--- config.mk ---
export PLATFORM = asap7
export DESIGN_NAME = mem_stage_flat
export DESIGN_NICKNAME = d
export VERILOG_FILES = /design/src/rtl/mips_pkg.sv /design/src/rtl/mem_stage_if.sv /design/src/rtl/mem_stage_reg_w.sv /design/src/rtl/mem_stage.sv /design/src/flat_wrapper.sv
export SDC_FILE = /design/constraint.sdc
export NUM_CORES = 1
export LEC_CHECK = 0
export BUFFER_PORTS_ARGS = -buffer_cell BUFx2_ASAP7_75t_R
export CAP_MARGIN = 10
export CORE_ASPECT_RATIO = 0.9
export CORE_MARGIN = 1.2
export CORE_UTILIZATION = 36
export CORNER = TC
export CTS_CLUSTER_DIAMETER = 8
export DETAILED_ROUTE_END_ITERATION = 10
export PLACE_DENSITY_LB_ADDON = 0.1
export SYNTH_ARGS = -nofsm -noshare
export SYNTH_HDL_FRONTEND = slang
export SYNTH_SLANG_ARGS = --single-unit
--- constraint.sdc ---
# times in ps, capacitances in fF
create_clock -name clk -period 325 [get_ports clk]
set_clock_uncertainty 10 [all_clocks]
set_input_delay 32.5 -clock clk [delete_from_list [all_inputs] [get_ports clk]]
set_output_delay 32.5 -clock clk [all_outputs]
set_load 5 [all_outputs]
--- src/rtl/mips_pkg.sv ---
`default_nettype none
// ============================================================================
// Module      : mips_pkg
// Description : Shared types for the MEM stage: FSM states, MEM/WB entry.
// Revision    : 1.0  initial release
// ============================================================================
package mips_pkg;

    localparam int C_TIMEOUT_DEFAULT = 16;

    typedef enum logic [0:0] {
        IDLE = 1'b0,
        WAIT = 1'b1
    } state_t;

    // One MEM/WB pipeline entry as presented to the writeback stage.
    typedef struct packed {
        logic        syscall;
        logic        regwrite;
        logic        memtoreg;
        logic        align_err;
        logic        bus_err;
        logic [31:0] readdata;
        logic [31:0] aluout;
        logic [31:0] instr;
        logic [4:0]  writereg;
    } memwb_t;

endpackage
`default_nettype wire

--- src/rtl/mem_stage_if.sv ---
`default_nettype none
// ============================================================================
// Module      : mem_stage_if
// Description : Data-bus handshake between the MEM stage and data memory.
// Revision    : 1.0  initial release
// ============================================================================
interface mem_stage_if;

    logic        mem_req;
    logic        mem_we;
    logic [31:0] mem_addr;
    logic [31:0] mem_wdata;
    logic [31:0] mem_rdata;
    logic        mem_ack;

    modport master (
        output mem_req,
        output mem_we,
        output mem_addr,
        output mem_wdata,
        input  mem_rdata,
        input  mem_ack
    );

    modport slave (
        input  mem_req,
        input  mem_we,
        input  mem_addr,
        input  mem_wdata,
        output mem_rdata,
        output mem_ack
    );

endinterface
`default_nettype wire

--- src/rtl/mem_stage_reg_w.sv ---
`default_nettype none
// ============================================================================
// Module      : reg_w
// Description : MEM/WB pipeline register with load and bubble controls.
// Revision    : 1.0  initial release
// ============================================================================
module reg_w
    import mips_pkg::*;
(
    input  wire logic   clk,
    input  wire logic   rst_n,
    input  wire logic   load,
    input  wire logic   bubble,
    input  wire memwb_t d,
    output memwb_t      q
);

    memwb_t r_q;

    // A bubble only clears the control bits; data fields keep stale values.
    always_ff @(posedge clk or negedge rst_n) begin
        if (!rst_n) begin
            r_q <= '0;
        end else if (load) begin
            r_q <= d;
        end else if (bubble) begin
            r_q.syscall   <= 1'b0;
            r_q.regwrite  <= 1'b0;
            r_q.memtoreg  <= 1'b0;
            r_q.align_err <= 1'b0;
            r_q.bus_err   <= 1'b0;
        end
    end

    assign q = r_q;

endmodule
`default_nettype wire

--- src/rtl/mem_stage.sv ---
`default_nettype none
// ============================================================================
// Module      : mem_stage
// Description : MIPS MEM stage: data-bus access FSM with alignment check,
//               bus timeout and MEM/WB output register.
// Revision    : 1.0  initial release
// ============================================================================
module mem_stage
    import mips_pkg::*;
#(
    parameter int TIMEOUT = C_TIMEOUT_DEFAULT
) (
    input  wire logic        clk,
    input  wire logic        rst_n,
    input  wire logic        syscall_m,
    input  wire logic        regwrite_m,
    input  wire logic        memtoreg_m,
    input  wire logic        memwrite_m,
    input  wire logic [31:0] aluout_m,
    input  wire logic [31:0] writedata_m,
    input  wire logic [4:0]  writereg_m,
    input  wire logic [31:0] instr_m,
    output logic             stall_m,
    mem_stage_if.master      bus,
    output logic             syscall_w,
    output logic             regwrite_w,
    output logic             memtoreg_w,
    output logic [31:0]      readdata_w,
    output logic [31:0]      aluout_w,
    output logic [31:0]      instr_w,
    output logic [4:0]       writereg_w,
    output logic             align_err_w,
    output logic             bus_err_w
);

    localparam logic [7:0] C_CNT_LAST = 8'(TIMEOUT - 1);

    state_t      r_state;
    state_t      w_state_next;
    logic [7:0]  r_cnt;
    logic [7:0]  w_cnt_next;

    logic        r_mem_req;
    logic        r_mem_we;
    logic [31:0] r_mem_addr;
    logic [31:0] r_mem_wdata;

    logic        w_access;
    logic        w_aligned;
    logic        w_timeout;
    logic        w_issue;
    logic        w_finish;
    logic        w_stall;
    logic        w_load;
    logic        w_bubble;
    memwb_t      w_entry;
    memwb_t      w_q;

    assign w_access  = memwrite_m | memtoreg_m;
    assign w_aligned = (aluout_m[1:0] == 2'b00);
    assign w_timeout = (r_cnt == C_CNT_LAST);

    always_ff @(posedge clk or negedge rst_n) begin
        if (!rst_n) begin
            r_state <= IDLE;
            r_cnt   <= '0;
        end else begin
            r_state <= w_state_next;
            r_cnt   <= w_cnt_next;
        end
    end

    always_comb begin
        w_state_next      = r_state;
        w_cnt_next        = r_cnt;
        w_issue           = 1'b0;
        w_finish          = 1'b0;
        w_stall           = 1'b0;
        w_load            = 1'b0;
        w_bubble          = 1'b0;
        w_entry           = '0;
        w_entry.syscall   = syscall_m;
        w_entry.regwrite  = regwrite_m;
        w_entry.memtoreg  = memtoreg_m;
        w_entry.aluout    = aluout_m;
        w_entry.instr     = instr_m;
        w_entry.writereg  = writereg_m;

        case (r_state)
            IDLE: begin
                if (w_access && w_aligned) begin
                    w_issue      = 1'b1;
                    w_stall      = 1'b1;
                    w_bubble     = 1'b1;
                    w_cnt_next   = '0;
                    w_state_next = WAIT;
                end else begin
                    w_load = 1'b1;
                    // Misaligned access retires without touching the bus.
                    if (w_access) begin
                        w_entry.regwrite  = 1'b0;
                        w_entry.memtoreg  = 1'b0;
                        w_entry.align_err = 1'b1;
                    end
                end
            end
            WAIT: begin
                // Ack takes priority over a timeout in the same cycle.
                if (bus.mem_ack) begin
                    w_finish         = 1'b1;
                    w_load           = 1'b1;
                    w_entry.readdata = memtoreg_m ? bus.mem_rdata : 32'h0;
                    w_cnt_next       = '0;
                    w_state_next     = IDLE;
                end else if (w_timeout) begin
                    w_finish         = 1'b1;
                    w_load           = 1'b1;
                    w_entry.regwrite = 1'b0;
                    w_entry.memtoreg = 1'b0;
                    w_entry.bus_err  = 1'b1;
                    w_cnt_next       = '0;
                    w_state_next     = IDLE;
                end else begin
                    w_stall    = 1'b1;
                    w_bubble   = 1'b1;
                    w_cnt_next = r_cnt + 8'd1;
                end
            end
            default: begin
                w_state_next = IDLE;
            end
        endcase
    end

    always_ff @(posedge clk or negedge rst_n) begin
        if (!rst_n) begin
            r_mem_req   <= 1'b0;
            r_mem_we    <= 1'b0;
            r_mem_addr  <= '0;
            r_mem_wdata <= '0;
        end else if (w_issue) begin
            r_mem_req   <= 1'b1;
            r_mem_we    <= memwrite_m;
            r_mem_addr  <= aluout_m;
            r_mem_wdata <= writedata_m;
        end else if (w_finish) begin
            r_mem_req   <= 1'b0;
            r_mem_we    <= 1'b0;
        end
    end

    assign bus.mem_req   = r_mem_req;
    assign bus.mem_we    = r_mem_we;
    assign bus.mem_addr  = r_mem_addr;
    assign bus.mem_wdata = r_mem_wdata;

    // Hazard unit must see no freeze while the stage is held in reset.
    assign stall_m = rst_n & w_stall;

    reg_w u_reg_w (
        .clk    (clk),
        .rst_n  (rst_n),
        .load   (w_load),
        .bubble (w_bubble),
        .d      (w_entry),
        .q      (w_q)
    );

    assign syscall_w   = w_q.syscall;
    assign regwrite_w  = w_q.regwrite;
    assign memtoreg_w  = w_q.memtoreg;
    assign readdata_w  = w_q.readdata;
    assign aluout_w    = w_q.aluout;
    assign instr_w     = w_q.instr;
    assign writereg_w  = w_q.writereg;
    assign align_err_w = w_q.align_err;
    assign bus_err_w   = w_q.bus_err;

endmodule
`default_nettype wire

--- src/flat_wrapper.sv ---
// flat-port wrapper written by rule: the top's interface ports become plain ports
module mem_stage_flat import mips_pkg::*;
#(
    parameter int TIMEOUT = C_TIMEOUT_DEFAULT
)
  (clk, rst_n, syscall_m, regwrite_m, memtoreg_m, memwrite_m, aluout_m, writedata_m, writereg_m, instr_m, stall_m, syscall_w, regwrite_w, memtoreg_w, readdata_w, aluout_w, instr_w, writereg_w, align_err_w, bus_err_w, bus_mem_req, bus_mem_we, bus_mem_addr, bus_mem_wdata, bus_mem_rdata, bus_mem_ack);
  mem_stage_if bus_i ();
  input  wire logic clk;
  input  wire logic rst_n;
  input  wire logic syscall_m;
  input  wire logic regwrite_m;
  input  wire logic memtoreg_m;
  input  wire logic memwrite_m;
  input  wire logic [31:0] aluout_m;
  input  wire logic [31:0] writedata_m;
  input  wire logic [4:0] writereg_m;
  input  wire logic [31:0] instr_m;
  output logic stall_m;
  output logic syscall_w;
  output logic regwrite_w;
  output logic memtoreg_w;
  output logic [31:0] readdata_w;
  output logic [31:0] aluout_w;
  output logic [31:0] instr_w;
  output logic [4:0] writereg_w;
  output logic align_err_w;
  output logic bus_err_w;
  output wire logic [$bits(bus_i.mem_req)-1:0] bus_mem_req;
  output wire logic [$bits(bus_i.mem_we)-1:0] bus_mem_we;
  output wire logic [$bits(bus_i.mem_addr)-1:0] bus_mem_addr;
  output wire logic [$bits(bus_i.mem_wdata)-1:0] bus_mem_wdata;
  input wire logic [$bits(bus_i.mem_rdata)-1:0] bus_mem_rdata;
  input wire logic [$bits(bus_i.mem_ack)-1:0] bus_mem_ack;
  assign bus_mem_req = bus_i.mem_req;
  assign bus_mem_we = bus_i.mem_we;
  assign bus_mem_addr = bus_i.mem_addr;
  assign bus_mem_wdata = bus_i.mem_wdata;
  assign bus_i.mem_rdata = bus_mem_rdata;
  assign bus_i.mem_ack = bus_mem_ack;
  mem_stage #(.TIMEOUT(TIMEOUT)) u_core (.clk(clk), .rst_n(rst_n), .syscall_m(syscall_m), .regwrite_m(regwrite_m), .memtoreg_m(memtoreg_m), .memwrite_m(memwrite_m), .aluout_m(aluout_m), .writedata_m(writedata_m), .writereg_m(writereg_m), .instr_m(instr_m), .stall_m(stall_m), .bus(bus_i), .syscall_w(syscall_w), .regwrite_w(regwrite_w), .memtoreg_w(memtoreg_w), .readdata_w(readdata_w), .aluout_w(aluout_w), .instr_w(instr_w), .writereg_w(writereg_w), .align_err_w(align_err_w), .bus_err_w(bus_err_w));
endmodule
### Yosys cells after proc, flatten, opt, wreduce, memory -nomap -nowiden

Index checks and enable logic that the tools add are counted.

* output and inout bits: 173
* bits of input ports: 140
* word-level logic and storage cells: 54
* flip-flop bits (word level): 181

* eq/ne operators: 2
* multiplexer cells: 29
* add/subtract/negate cells: 1
* bitwise logic cells: 3
* reductions and logical operators: 4

Operator list (number)
* $mux W32: 2
* $mux W33: 1
* $mux W8: 3
* $pmux W8 S2: 1
* $mux W1: 13
* $mux W5: 2
* $add A8 B1 Y8 const B: 1
* $eq A8 B4 Y1 const B: 1
* $mux W3: 2
* $mux W2: 2
* $pmux W1 S2: 2
* $pmux W2 S2: 1
* $reduce_bool A2 Y1: 2
* $logic_not A2 Y1: 1
* $ne A2 B1 Y1 const B: 1
* $and A1 B1 Y1: 1
* $logic_and A1 B1 Y1: 1
* $not A1 Y1: 1
* $or A1 B1 Y1: 1

### Depth between registers and ports, before layout

Gate-level depths: netlist of run 1.

* depth in word-level cells: 6
* mapped depth: 7

### Hierarchy

A second synthesis of run 1 with hierarchy kept.

* cell total of the unflattened synthesis: 819
* area total of the unflattened synthesis: 119.366 um^2

By module, submodules not included
* reg_w: sequential area each 40.182 um^2, cells each 450, instances 1, area each 67.666 um^2
* mem_stage: sequential area each 28.431 um^2, cells each 369, instances 1, area each 51.701 um^2

### Least setup slack after synthesis of run 1

No wires, ideal clock.

* kind: reg-to-output
* start point: reg u_core.r_cnt[0]
* end point: out stall_m
* cell stages (with the launch flop): 7
* data required time: 282.5 ps
* data arrival time: 263.4 ps
* slack: 19.1 ps
* path through: DFFASRHQNx1 OR4x1 OA31x2 NOR2x2 INVx2 BUFx4f AND2x2

* cells in the longest elaborated chain, start to end: 5

Ends and longest elaborated chain
* from (decl): RTL line mem_stage.sv:40 `logic [7:0] r_cnt;`
* from (signal assigned): RTL line mem_stage.sv:69 `r_cnt <= w_cnt_next;`
* $eq A8 B4 Y1: RTL line mem_stage.sv:61 `assign w_timeout = (r_cnt == C_CNT_LAST);`
* $mux W1 (2 in a row)
* $pmux W1 S2
* net u_core.u_reg_w.bubble: RTL line mem_stage_reg_w.sv:13 `input wire logic bubble,`
* $and A1 B1 Y1: RTL line mem_stage.sv:158 `assign stall_m = rst_n & w_stall;`
* to (decl): RTL line flat_wrapper.sv:18 `output logic stall_m;`

The timed path passes the listed nets, and every way through them passes these cells.

### Worst setup path in the final report of run 1

* start point: reg u_core.r_cnt[3]
* end point: out stall_m

* cells in the longest elaborated chain, start to end: 5

Ends and longest elaborated chain
* $eq A8 B4 Y1: RTL line mem_stage.sv:61
* $mux W1: RTL line mem_stage.sv:115 `end else if (w_timeout) begin`
* $mux W1: RTL line mem_stage.sv:109 `if (bus.mem_ack) begin`
* $pmux W1 S2: RTL line mem_stage.sv:89 `case (r_state)`
* $and A1 B1 Y1: RTL line mem_stage.sv:158

Every way passes these cells.

==> results.txt, run 1 <==
Status = finished, violations left
Failing checks = negative setup slack
Wire per inst = 1.746 um
M3 routed WL = 1464 um
Min Clock Period, post-route = 331.6 ps
Vias in the first global route = 9150
PortBufs = 312
Seq/Total Area, Yosys = 60.71%
WL M4 = 294 um
WL M2 = 1134 um
Dpl ws = 28.69 ps
Clock sinks = 181
Critical path type = reg2out
Die footprint = 404.8 um2
Reg-to-Reg Start = u_core.r_cnt[3]$_DFFE_PN0P_
Max-cap violation count = 0
Final cell count without fillers = 1751
Power consumption = 1.944 mW
Crit-path max FO = 2
Cell area power density = 10740 nW/um2
Routed Antenna Nets = 0
Clock transition at the registers of the reported paths = 20 ps
Mapped Cells = 743
Yosys cell types = 25
Syn avg cell area = 0.1521 um2
Slew HR = 40.82%
Global-route wire length before repair = 4610 um
Die Ht = 19.21 um
Die width = 21.08 um
GPL Wtd Cong = 0.5479
FILL cells = 1721
Static Leakage = 129.0 nW
DR vias = 10150
Num ports = 313
Final Slew Violations = 0
Max Buffers Root-to-Sink = 2
Initial Utilization = 36.83%
Slowest-stage cell, CP = DFFASRHQNx1
DRC viols = 0
Ys Warns = 1
Final worst slack = -6.644 ps
FP Rows = 61
Reg-to-reg endpoint = u_core.r_cnt[6]$_DFFE_PN0P_
FF-to-FF setup slack = -3 ps
Fin crit share = 102.0%
RSZ-0062 raised after global routing = true
Highest metal used = M5
Hold slack final = 2.297 ps
Setup crit start kind = flip-flop
HPWL Detailed = 2001 um
H-tree depth = 4
Gr ovfl total = 0
Synth Register Bits = 181
Worst skew pair latency = 86 ps
Top delay family on crit path = simple AND/OR/NAND/NOR gates
Reg2reg path depth = 7
Largest net degree at the start of global routing = 104
GRT Total Usage = 8.846%
Nets = 1756
Fmax = 3015 MHz
WP data arrival = 289 ps
Final setup vio count = 2
Core ar. = 306.8 um2
Post-synthesis cell area = 113.0 um2
Hold Path Class = in2async
Root buffer cell = BUFx4
Routed wire length = 3058 um
Worst-Margin Slew = 189.4 ps
Vias per cell = 5.794
DP Cell Count = 1329
Cell breakdown of the critical path = OR4x1 -> OA31x2 -> NOR2x2 -> INVx2 -> AND2x4 -> BUFx6f
Critical path buffers and inverters = 2
Layout Utilization = 58.99%
CP peak stage delay = 63 ps
Worst Setup End Kind = output pin
TritonCTS clock tree = built
Antenna cells = 0
Layout area overhead = 60.16%
Share of cells above drive strength 1 = 53.16%
Final hold vios = 0
TritonCTS Buffers = 17
Initial DRT Pass Iterations = 3
Worst Path Required = 283 ps
Most common cell after layout, fill and taps aside = BUFx2
Worst vdd ir = 3.623 mV
Commonest cells after routing, fill and taps aside = BUFx2, DFFASRHQNx1, TIEHIx1, INVx1, OR3x1
DR iter-0 viols = 128
## report_power, final
| group | switching (mW) | total [mW] | internal (mW) |
|---|---|---|---|
| clock network | 0.280 | 0.537 | 0.257 |
| registers | 0.0518 | 0.690 | 0.638 |
| logic | 0.390 | 0.718 | 0.328 |
| total | 0.721 | 1.94 | 1.22 |
## sequential cells by signal, indices dropped and copies added, names as in the netlist
name                  flops
u_core.bus.mem_wdata     32
u_core.bus.mem_req        1
u_core.u_reg_w.q        106
u_core.bus.mem_addr      32
u_core.r_cnt              8
u_core.bus.mem_we         1
u_core.r_state            1
## metrics by stage
| stage | instance area [um2] | setup TNS (ps) |
|---|---|---|
| global route | 181.0 | -19.20 |
| finish | 181.0 | -9.403 |
| detailed placement | 146.0 | 0 |
| CTS | 172.9 | -9.619 |
| global placement | 146.0 | 0 |
| floorplan | 120.9 | 0 |
## cell type report
type	count	area, um2	share of cell area (%)
Tap cell	122	3.558	1.966
Inverter	176	7.713	4.261
Clock buffer	20	3.689	2.038
Timing Repair Buffer	717	53.48	29.55
Clock inverter	12	2.420	1.337
Multi-Input combinational cell	342	33.61	18.57
Tie cell	181	7.917	4.374
Sequential cell	181	68.61	37.91
## synthesized netlist by cell type (all sizes together)
cell type,number,share of area (%)
AND3,3,0.23
OR2,4,0.31
AOI21,2,0.21
AO32,1,0.10
XNOR2,1,0.14
AND2,4,0.31
AO21,65,5.0
DFFASRHQN,181,61
NOR2,69,5.4
OAI21,5,0.52
OA211,3,0.31
INV,176,6.8
AO22,33,4.2
OR3,75,5.8
OA21,72,6.5
NAND2,2,0.15
OA31,1,0.19
TIEHI,1,0.039
OR4,2,0.18
BUF,43,2.8
## cells by family after synthesis
family	share of synthesized area [%]
AOI/OAI and AO/OA	17.06
xor gates and xnor gates	0.1419
buffers and inverters	9.663
other	0.03870
and+or+nand+nor	12.39
DFF	60.71
## tightest hold or removal path: stages
cell and delay (ps):
BUFx2 13, BUFx5 21, BUFx3 71
## what timing repair did
action,4_1_cts,5_1_grt
setup endpoints to repair,1,42
resized for setup,4,3
hold endpoints to repair,354,208
hold buffers,276,103
pin swaps,3,3
setup buffers,6,5
## how the worst max path moves through the flow
stage	to	startpoint	depth (start not counted)	slack, ps
3_5_place_dp	u_core.u_reg_w.q[70]$_DFFE_PN0P_	u_core.r_state$_DFF_PN0_	6	29
4_1_cts	stall_m	u_core.r_cnt[0]$_DFFE_PN0P_	6	-10
6_report	stall_m	u_core.r_cnt[3]$_DFFE_PN0P_	6	-7
2_1_floorplan	stall_m	u_core.r_cnt[0]$_DFFE_PN0P_	6	19
5_1_grt	stall_m	u_core.r_cnt[3]$_DFFE_PN0P_	6	-17
3_3_place_gp	u_core.u_reg_w.q[72]$_DFFE_PN0P_	u_core.r_state$_DFF_PN0_	6	32
## per-layer routing
metal / up-vias / global-route usage (%)
M1: 3888 / -
M2: 5464 / 19.45
M3: 608 / 17.70
M4: 186 / 3.294
M5: 0 / 3.142
M6: 0 / 0
M7: - / 0
Power figures use the tool's default switching activity.
==> run 2, diff against run 1 <==
PLACE_DENSITY = 0.62   (was unset)
PLACE_DENSITY_LB_ADDON = unset   (was 0.1)
==> run 2 against run 1 <==
The run still ends with negative setup slack unresolved; count of clock-buffer cells in the layout up 1; sequential share of layout area up 0.17 points; sequential power barely moved; clock power grew 1%; register-to-register slack improved by 9.7 ps; design area is 0.43% lower; worst setup slack worse by 0.82 ps; largest cell class unchanged; largest power group unchanged.
==> results.txt, run 2 (synthesis results as in run 1) <==
Register Area = 68.61 um2 (unchanged)
Vias in the first global route = 9209 (+0.64%)
HPWL Detailed = 2043 um (+2.1%)
Largest net degree at the start of global routing = 78 (-25%)
Worst-Margin Slew = 143.1 ps (-46.26 ps)
Cell area power density = 10840 nW/um2 (+0.92%)
Final setup vio count = 1 (-1)
Die footprint = 404.8 um2 (unchanged)
RSZ-0062 raised after global routing = true
Layout area overhead = 59.46%
Initial DRT Pass Iterations = 4 (+1)
GRT Total Usage = 8.914% (+0.068 points)
WL M2 = 1117 um (-1.5%)
Multi-input gate area = 33.61 um2 (unchanged)
H-tree depth = 4 (unchanged)
Nets = 1759 (+0.17%)
Routed Antenna Nets = 0 (unchanged)
DRC viols = 0 (unchanged)
FP Rows = 61 (unchanged)
Initial Utilization = 36.83% (unchanged)
Setup crit start kind = flip-flop
Final worst slack = -7.465 ps (-0.8212 ps)
Wire per inst = 1.791 um (+2.5%)
Clock sinks = 181 (unchanged)
WL M4 = 421 um (+43%)
Most common cell after layout, fill and taps aside = BUFx2
Worst Setup End Kind = output pin
Status = finished, violations left
Die Ht = 19.21 um (unchanged)
Root buffer cell = BUFx4
Layout Utilization = 58.73% (-0.26 points)
Antenna cells = 0 (unchanged)
Hold Path Class = in2async
Final hold vios = 0 (unchanged)
Failing checks = negative setup slack
Crit-path max FO = 6 (+4)
M3 routed WL = 1444 um (-1.4%)
WP data arrival = 290 ps (about the same)
Vias per cell = 5.844 (+0.86%)
Worst vdd ir = 3.955 mV (+9.1%)
Fin crit share = 102.3% (+0.25 points)
Max Buffers Root-to-Sink = 2 (unchanged)
Fin area = 180.2 um2 (-0.43%)
PortBufs = 312 (unchanged)
GPL Wtd Cong = 0.5812 (+6.1%)
FF-to-FF setup slack = 7 ps (+10 ps)
FILL cells = 1577 (-8.4%)
Core ar. = 306.8 um2 (unchanged)
Worst Path Required = 283 ps (about the same)
Placement Cell Area = 146.1 um2 (about the same)
Die width = 21.08 um (unchanged)
Slew HR = 55.28% (+14 points)
Static Leakage = 128.4 nW (-0.46%)
DR iter-0 viols = 223 (+74%)
Max-cap violation count = 0 (unchanged)
TritonCTS clock tree = built
TritonCTS Buffers = 17 (unchanged)
Commonest cells after routing, fill and taps aside = BUFx2, DFFASRHQNx1, TIEHIx1, INVx1, OR3x1
Worst skew pair latency = 86 ps (about the same)
Num ports = 313 (unchanged)
Global-route wire length before repair = 4643 um (+0.72%)
Final Slew Violations = 0 (unchanged)
Routed wire length = 3141 um (+2.7%)
Min Clock Period, post-route = 332.5 ps (+0.8212 ps)
Share of cells above drive strength 1 = 53.25% (+0.086 points)
Fmax = 3008 MHz (-0.25%)
Gr ovfl total = 0 (unchanged)
Clock transition at the registers of the reported paths = 19 ps (about the same)
Max reg flops = 106 (unchanged)
Power consumption = 1.953 mW (+0.48%)
Critical path type = reg2out
DR vias = 10250 (+1.0%)
-- run 2: critical path, cell delays in order (launching register included) --
cell and delay [ps]:
DFFASRHQNx1 74, NOR2x1 29, OA31x2 40, NOR2x2 13, INVx2 9, AND2x4 19, BUFx6f 18
-- run 2: worst paths after layout --
path                       cells past startpoint                                from                                   end
min                                            4                               rst_n   u_core.bus.mem_addr[22]$_DFFE_PN0P_
max in group asynchronous                      5                               rst_n      u_core.u_reg_w.q[17]$_DFFE_PN0P_
max                                            6            u_core.r_state$_DFF_PN0_                               stall_m
max reg2reg                                    6            u_core.r_state$_DFF_PN0_    u_core.bus.mem_addr[6]$_DFFE_PN0P_
min reg2reg                                    1  u_core.bus.mem_addr[0]$_DFFE_PN0P_    u_core.bus.mem_addr[0]$_DFFE_PN0P_
min in group clk                               5                     writedata_m[26]  u_core.bus.mem_wdata[26]$_DFFE_PN0P_
-- run 2: metrics by stage --
| stage | std cells | hold WS, ps | setup slack, ps | setup TNS (ps) |
|---|---|---|---|---|
| final | 1754 | 4.390 | -7.465 | -7.465 |
| after global routing | 1754 | -0.09180 | -20.86 | -33.34 |
| after CTS | 1644 | -43.22 | -12.78 | -12.78 |
| after detailed placement | 1333 | 29.53 | 27.42 | 0 |
| after global placement | 1333 | 29.97 | 31.53 | 0 |
| after floorplan | 923 | 1.337 | 19.14 | 0 |
-- run 2: final cells by class --
type	count	share of cell area, %
tap	122	1.974
clock buffer	21	2.273
multi-input combinational	342	18.65
tie	181	4.393
inverter	176	4.280
timing repair buffer	720	29.63
clock inverter	11	0.7282
sequential	181	38.07
-- run 2: power by group --
group          leakage, nW  switching (mW)  internal (mW)
logic                 90.4           0.392          0.326
registers             30.6          0.0532          0.638
clock network         7.42           0.266          0.278
total                  128           0.711           1.24
-- run 2: layer usage --
metal	share of wire, %	up-vias	GRT usage (%)
M3	46	712	16.54
M5	5.0	0	3.072
M6	0	0	0
M2	36	5483	20.08
M1	-	3894	-
M7	0	-	0
M4	13	162	4.583
-- run 2: timing repair --
item | in CTS | in global routing
endpoints found under the hold margin | 279 | 64
setup buffers | 3 | 0
gates resized for setup | 4 | 4
hold buffers | 276 | 110
endpoints found under the setup margin | 1 | 21
pin swaps | 2 | 2
==> run 3, diff against run 2 <==
CELL_PAD_IN_SITES_DETAIL_PLACEMENT = 1   (was unset)
CELL_PAD_IN_SITES_GLOBAL_PLACEMENT = 1   (was unset)
PLACE_DENSITY = 0.75   (was 0.62)
==> run 3 against run 2 <==
The run still ends with negative setup slack unresolved; power decreased by 0.85%; maximum frequency about the same; die area unchanged; worst hold slack improved by 1.2 ps; non-clock buffer count increased by 1; combinational power increased by 2%; wire length increased by 21%; clock power decreased by 5.5%; design area decreased by 0.31%; largest cell class unchanged.
==> results.txt, run 3 (synthesis results as in run 1) <==
Initial Utilization = 36.83% (unchanged)
Clock power frac = 26.5% (-1.3 points)
Worst Path Required = 283 ps (about the same)
Share of cells above drive strength 1 = 53.10% (-0.15 points)
RSZ-0062 raised after global routing = true
Cell breakdown of the critical path = OR4x1 -> OA31x2 -> NOR2x2 -> INVx2 -> AND2x4 -> BUFx6f
Fin area = 179.7 um2 (-0.31%)
Switching part of the total = 36.40% (about the same)
CP peak stage delay = 64 ps (-11 ps)
Most common cell after layout, fill and taps aside = BUFx2
Vias per cell = 6.100 (+4.4%)
Initial DRT Pass Iterations = 4 (unchanged)
Hold slack final = 5.619 ps (+1.228 ps)
WP data arrival = 290 ps (about the same)
HPWL Detailed = 2263 um (+11%)
Final Slew Violations = 0 (unchanged)
TritonCTS Buffers = 17 (unchanged)
Reg-to-reg endpoint = u_core.u_reg_w.q[63]$_DFFE_PN0P_
Fin crit share = 102.3% (about the same)
Worst skew pair latency = 85 ps (about the same)
Layout Utilization = 58.55% (-0.18 points)
Routed Antenna Nets = 0 (unchanged)
Die footprint = 404.8 um2 (unchanged)
Clock transition at the registers of the reported paths = 19 ps (about the same)
Wire per inst = 2.160 um (+21%)
Max reg flops = 106 (unchanged)
H-tree depth = 4 (unchanged)
Internal power = 1.232 mW (-0.85%)
Crit-path max FO = 2 (-4)
Placement Cell Area = 146.3 um2 (+0.14%)
DRC viols = 0 (unchanged)
GR M3 Demand/Resource = 22.43% (+5.9 points)
Antenna cells = 0 (unchanged)
Vias in the first global route = 9722 (+5.6%)
Worst vdd ir = 4.037 mV (+2.1%)
Psw = 705.0 uW (-0.85%)
GPL Wtd Cong = 0.5655 (-2.7%)
WL M4 = 428 um (+1.7%)
Hold Path Class = in2reg
Num ports = 313 (unchanged)
FF-to-FF setup slack = 3 ps (-4 ps)
Min Clock Period, post-route = 332.3 ps (-0.1181 ps)
Slew HR = 36.14% (-19 points)
Root buffer cell = BUFx4
TritonCTS clock tree = built
Core ar. = 306.8 um2 (unchanged)
Register share of total power = 35.8% (+0.4 points)
M3 routed WL = 1930 um (+34%)
Global-route wire length before repair = 5437 um (+17%)
Status = finished, violations left
Crit path to = stall_m
Reg-to-Reg Start = u_core.r_state$_DFF_PN0_
DR vias = 10690 (+4.3%)
Grt M2 use = 22.15% (+2.1 points)
WL M2 = 1252 um (+12%)
Largest net degree at the start of global routing = 58 (-26%)
Commonest cells after routing, fill and taps aside = BUFx2, DFFASRHQNx1, TIEHIx1, INVx1, OR3x1
Dpl ws = 18.98 ps (-8.445 ps)
Die Ht = 19.21 um (unchanged)
Layout area overhead = 58.97%
Max Buffers Root-to-Sink = 2 (unchanged)
Worst Setup End Kind = output pin
PortBufs = 312 (unchanged)
Grt M4 use = 4.660% (+0.078 points)
Top delay family on crit path = simple AND/OR/NAND/NOR gates
FP Rows = 61 (unchanged)
Worst-Margin Slew = 204.4 ps (+61.26 ps)
Combinational Power Share = 37.7% (+0.9 points)
Final setup vio count = 1 (unchanged)
Routed wire length = 3786 um (+21%)
Critical path type = reg2out
Setup crit start kind = flip-flop
Critical path buffers and inverters = 2 (unchanged)
Clock sinks = 181 (unchanged)
CP Depth = 6 (unchanged)
DR iter-0 viols = 234 (+4.9%)
Gr ovfl total = 0 (unchanged)
Setup TNS = -7.347 ps (+0.1181 ps)
Final hold vios = 0 (unchanged)
GRT Total Usage = 10.68% (+1.8 points)
FILL cells = 2371 (+50%)
Max-cap violation count = 0 (unchanged)
Failing checks = negative setup slack
Worst setup path start = u_core.r_cnt[1]$_DFFE_PN0P_
Nets = 1760 (+0.057%)
Fmax = 3009 MHz (about the same)
Busiest grt layer = M3
Final worst slack = -7.347 ps (+0.1181 ps)
Reg2reg path depth = 7 (+1)
Die width = 21.08 um (unchanged)
Static Leakage = 128.5 nW (about the same)
Cell area power density = 10780 nW/um2 (-0.55%)
Slowest-stage cell, CP = DFFASRHQNx1
-- run 3: cell types whose count changed in the layout (fill, tap and decap cells not counted) --
| cell | delta |
|---|---|
| BUFx2 | -4 |
| BUFx3 | +7 |
| BUFx6f | +1 |
| BUFx8 | -1 |
| CKINVDCx5p33 | -1 |
| INVx3 | +2 |
| INVx4 | -1 |
| INVx6 | -4 |
| NOR2x1 | +2 |
| NOR2x2 | -2 |
-- run 3: final cells by class --
| class | count | area (um2) | share of cell area [%] |
|---|---|---|---|
| clock inverters | 7 | 0.5832 | 0.3246 |
| multi-input cells | 342 | 33.49 | 18.64 |
| flip-flops and latches | 181 | 68.61 | 38.19 |
| repair buffers | 721 | 53.64 | 29.86 |
| clock buffers | 23 | 4.141 | 2.305 |
| well taps | 122 | 3.558 | 1.980 |
| tie cells | 181 | 7.917 | 4.407 |
| inverters | 176 | 7.713 | 4.293 |
-- run 3: power by group through the flow --
stage,registers (mW),clock network [mW],logic [mW]
after global routing,0.697,0.537,0.763
after detailed placement,0.704,0,0.600
final,0.693,0.514,0.730
after CTS,0.691,0.517,0.699
after floorplan,0.700,0,0.412
after global placement,0.702,0,0.596
-- run 3: repair_timing --
action                                 CTS  global route
resized for setup                        4             0
setup buffers                            8             3
endpoints found under the hold margin  270            55
pin swaps                                3             1
setup endpoints to repair                1            30
hold buffers                           277           102
-- run 3: per-stage QoR --
stage,power (mW),std cells
after detailed placement,1.304,1334
after global placement,1.298,1334
after CTS,1.907,1649
after floorplan,1.112,923
after global routing,1.997,1753
final,1.937,1753
-- run 3: layer usage --
metal | part of all wire [%] | up-vias
M5 | 4.6 | 0
M1 | - | 3894
M4 | 11 | 201
M2 | 33 | 5877
M6 | 0 | 0
M7 | 0 | -
M3 | 51 | 721
-- run 3: worst min path at each step --
stage / from / end / slack (ps) / cells past startpoint
2_1_floorplan: rst_n / u_core.bus.mem_addr[0]$_DFFE_PN0P_ / 1 / 0
4_1_cts: writedata_m[22] / u_core.bus.mem_wdata[22]$_DFFE_PN0P_ / -43 / 2
3_3_place_gp: rst_n / u_core.bus.mem_wdata[2]$_DFFE_PN0P_ / 33 / 1
6_report: bus_mem_rdata[16] / u_core.u_reg_w.q[85]$_DFFE_PN0P_ / 6 / 5
5_1_grt: bus_mem_rdata[16] / u_core.u_reg_w.q[85]$_DFFE_PN0P_ / 1 / 5
3_5_place_dp: rst_n / u_core.bus.mem_wdata[2]$_DFFE_PN0P_ / 33 / 1
-- run 3: worst min-delay path, cell delays in order --
cell and delay (ps):
BUFx2 15, BUFx2 17, BUFx2 17, AO22x2 18
BUFx2 17
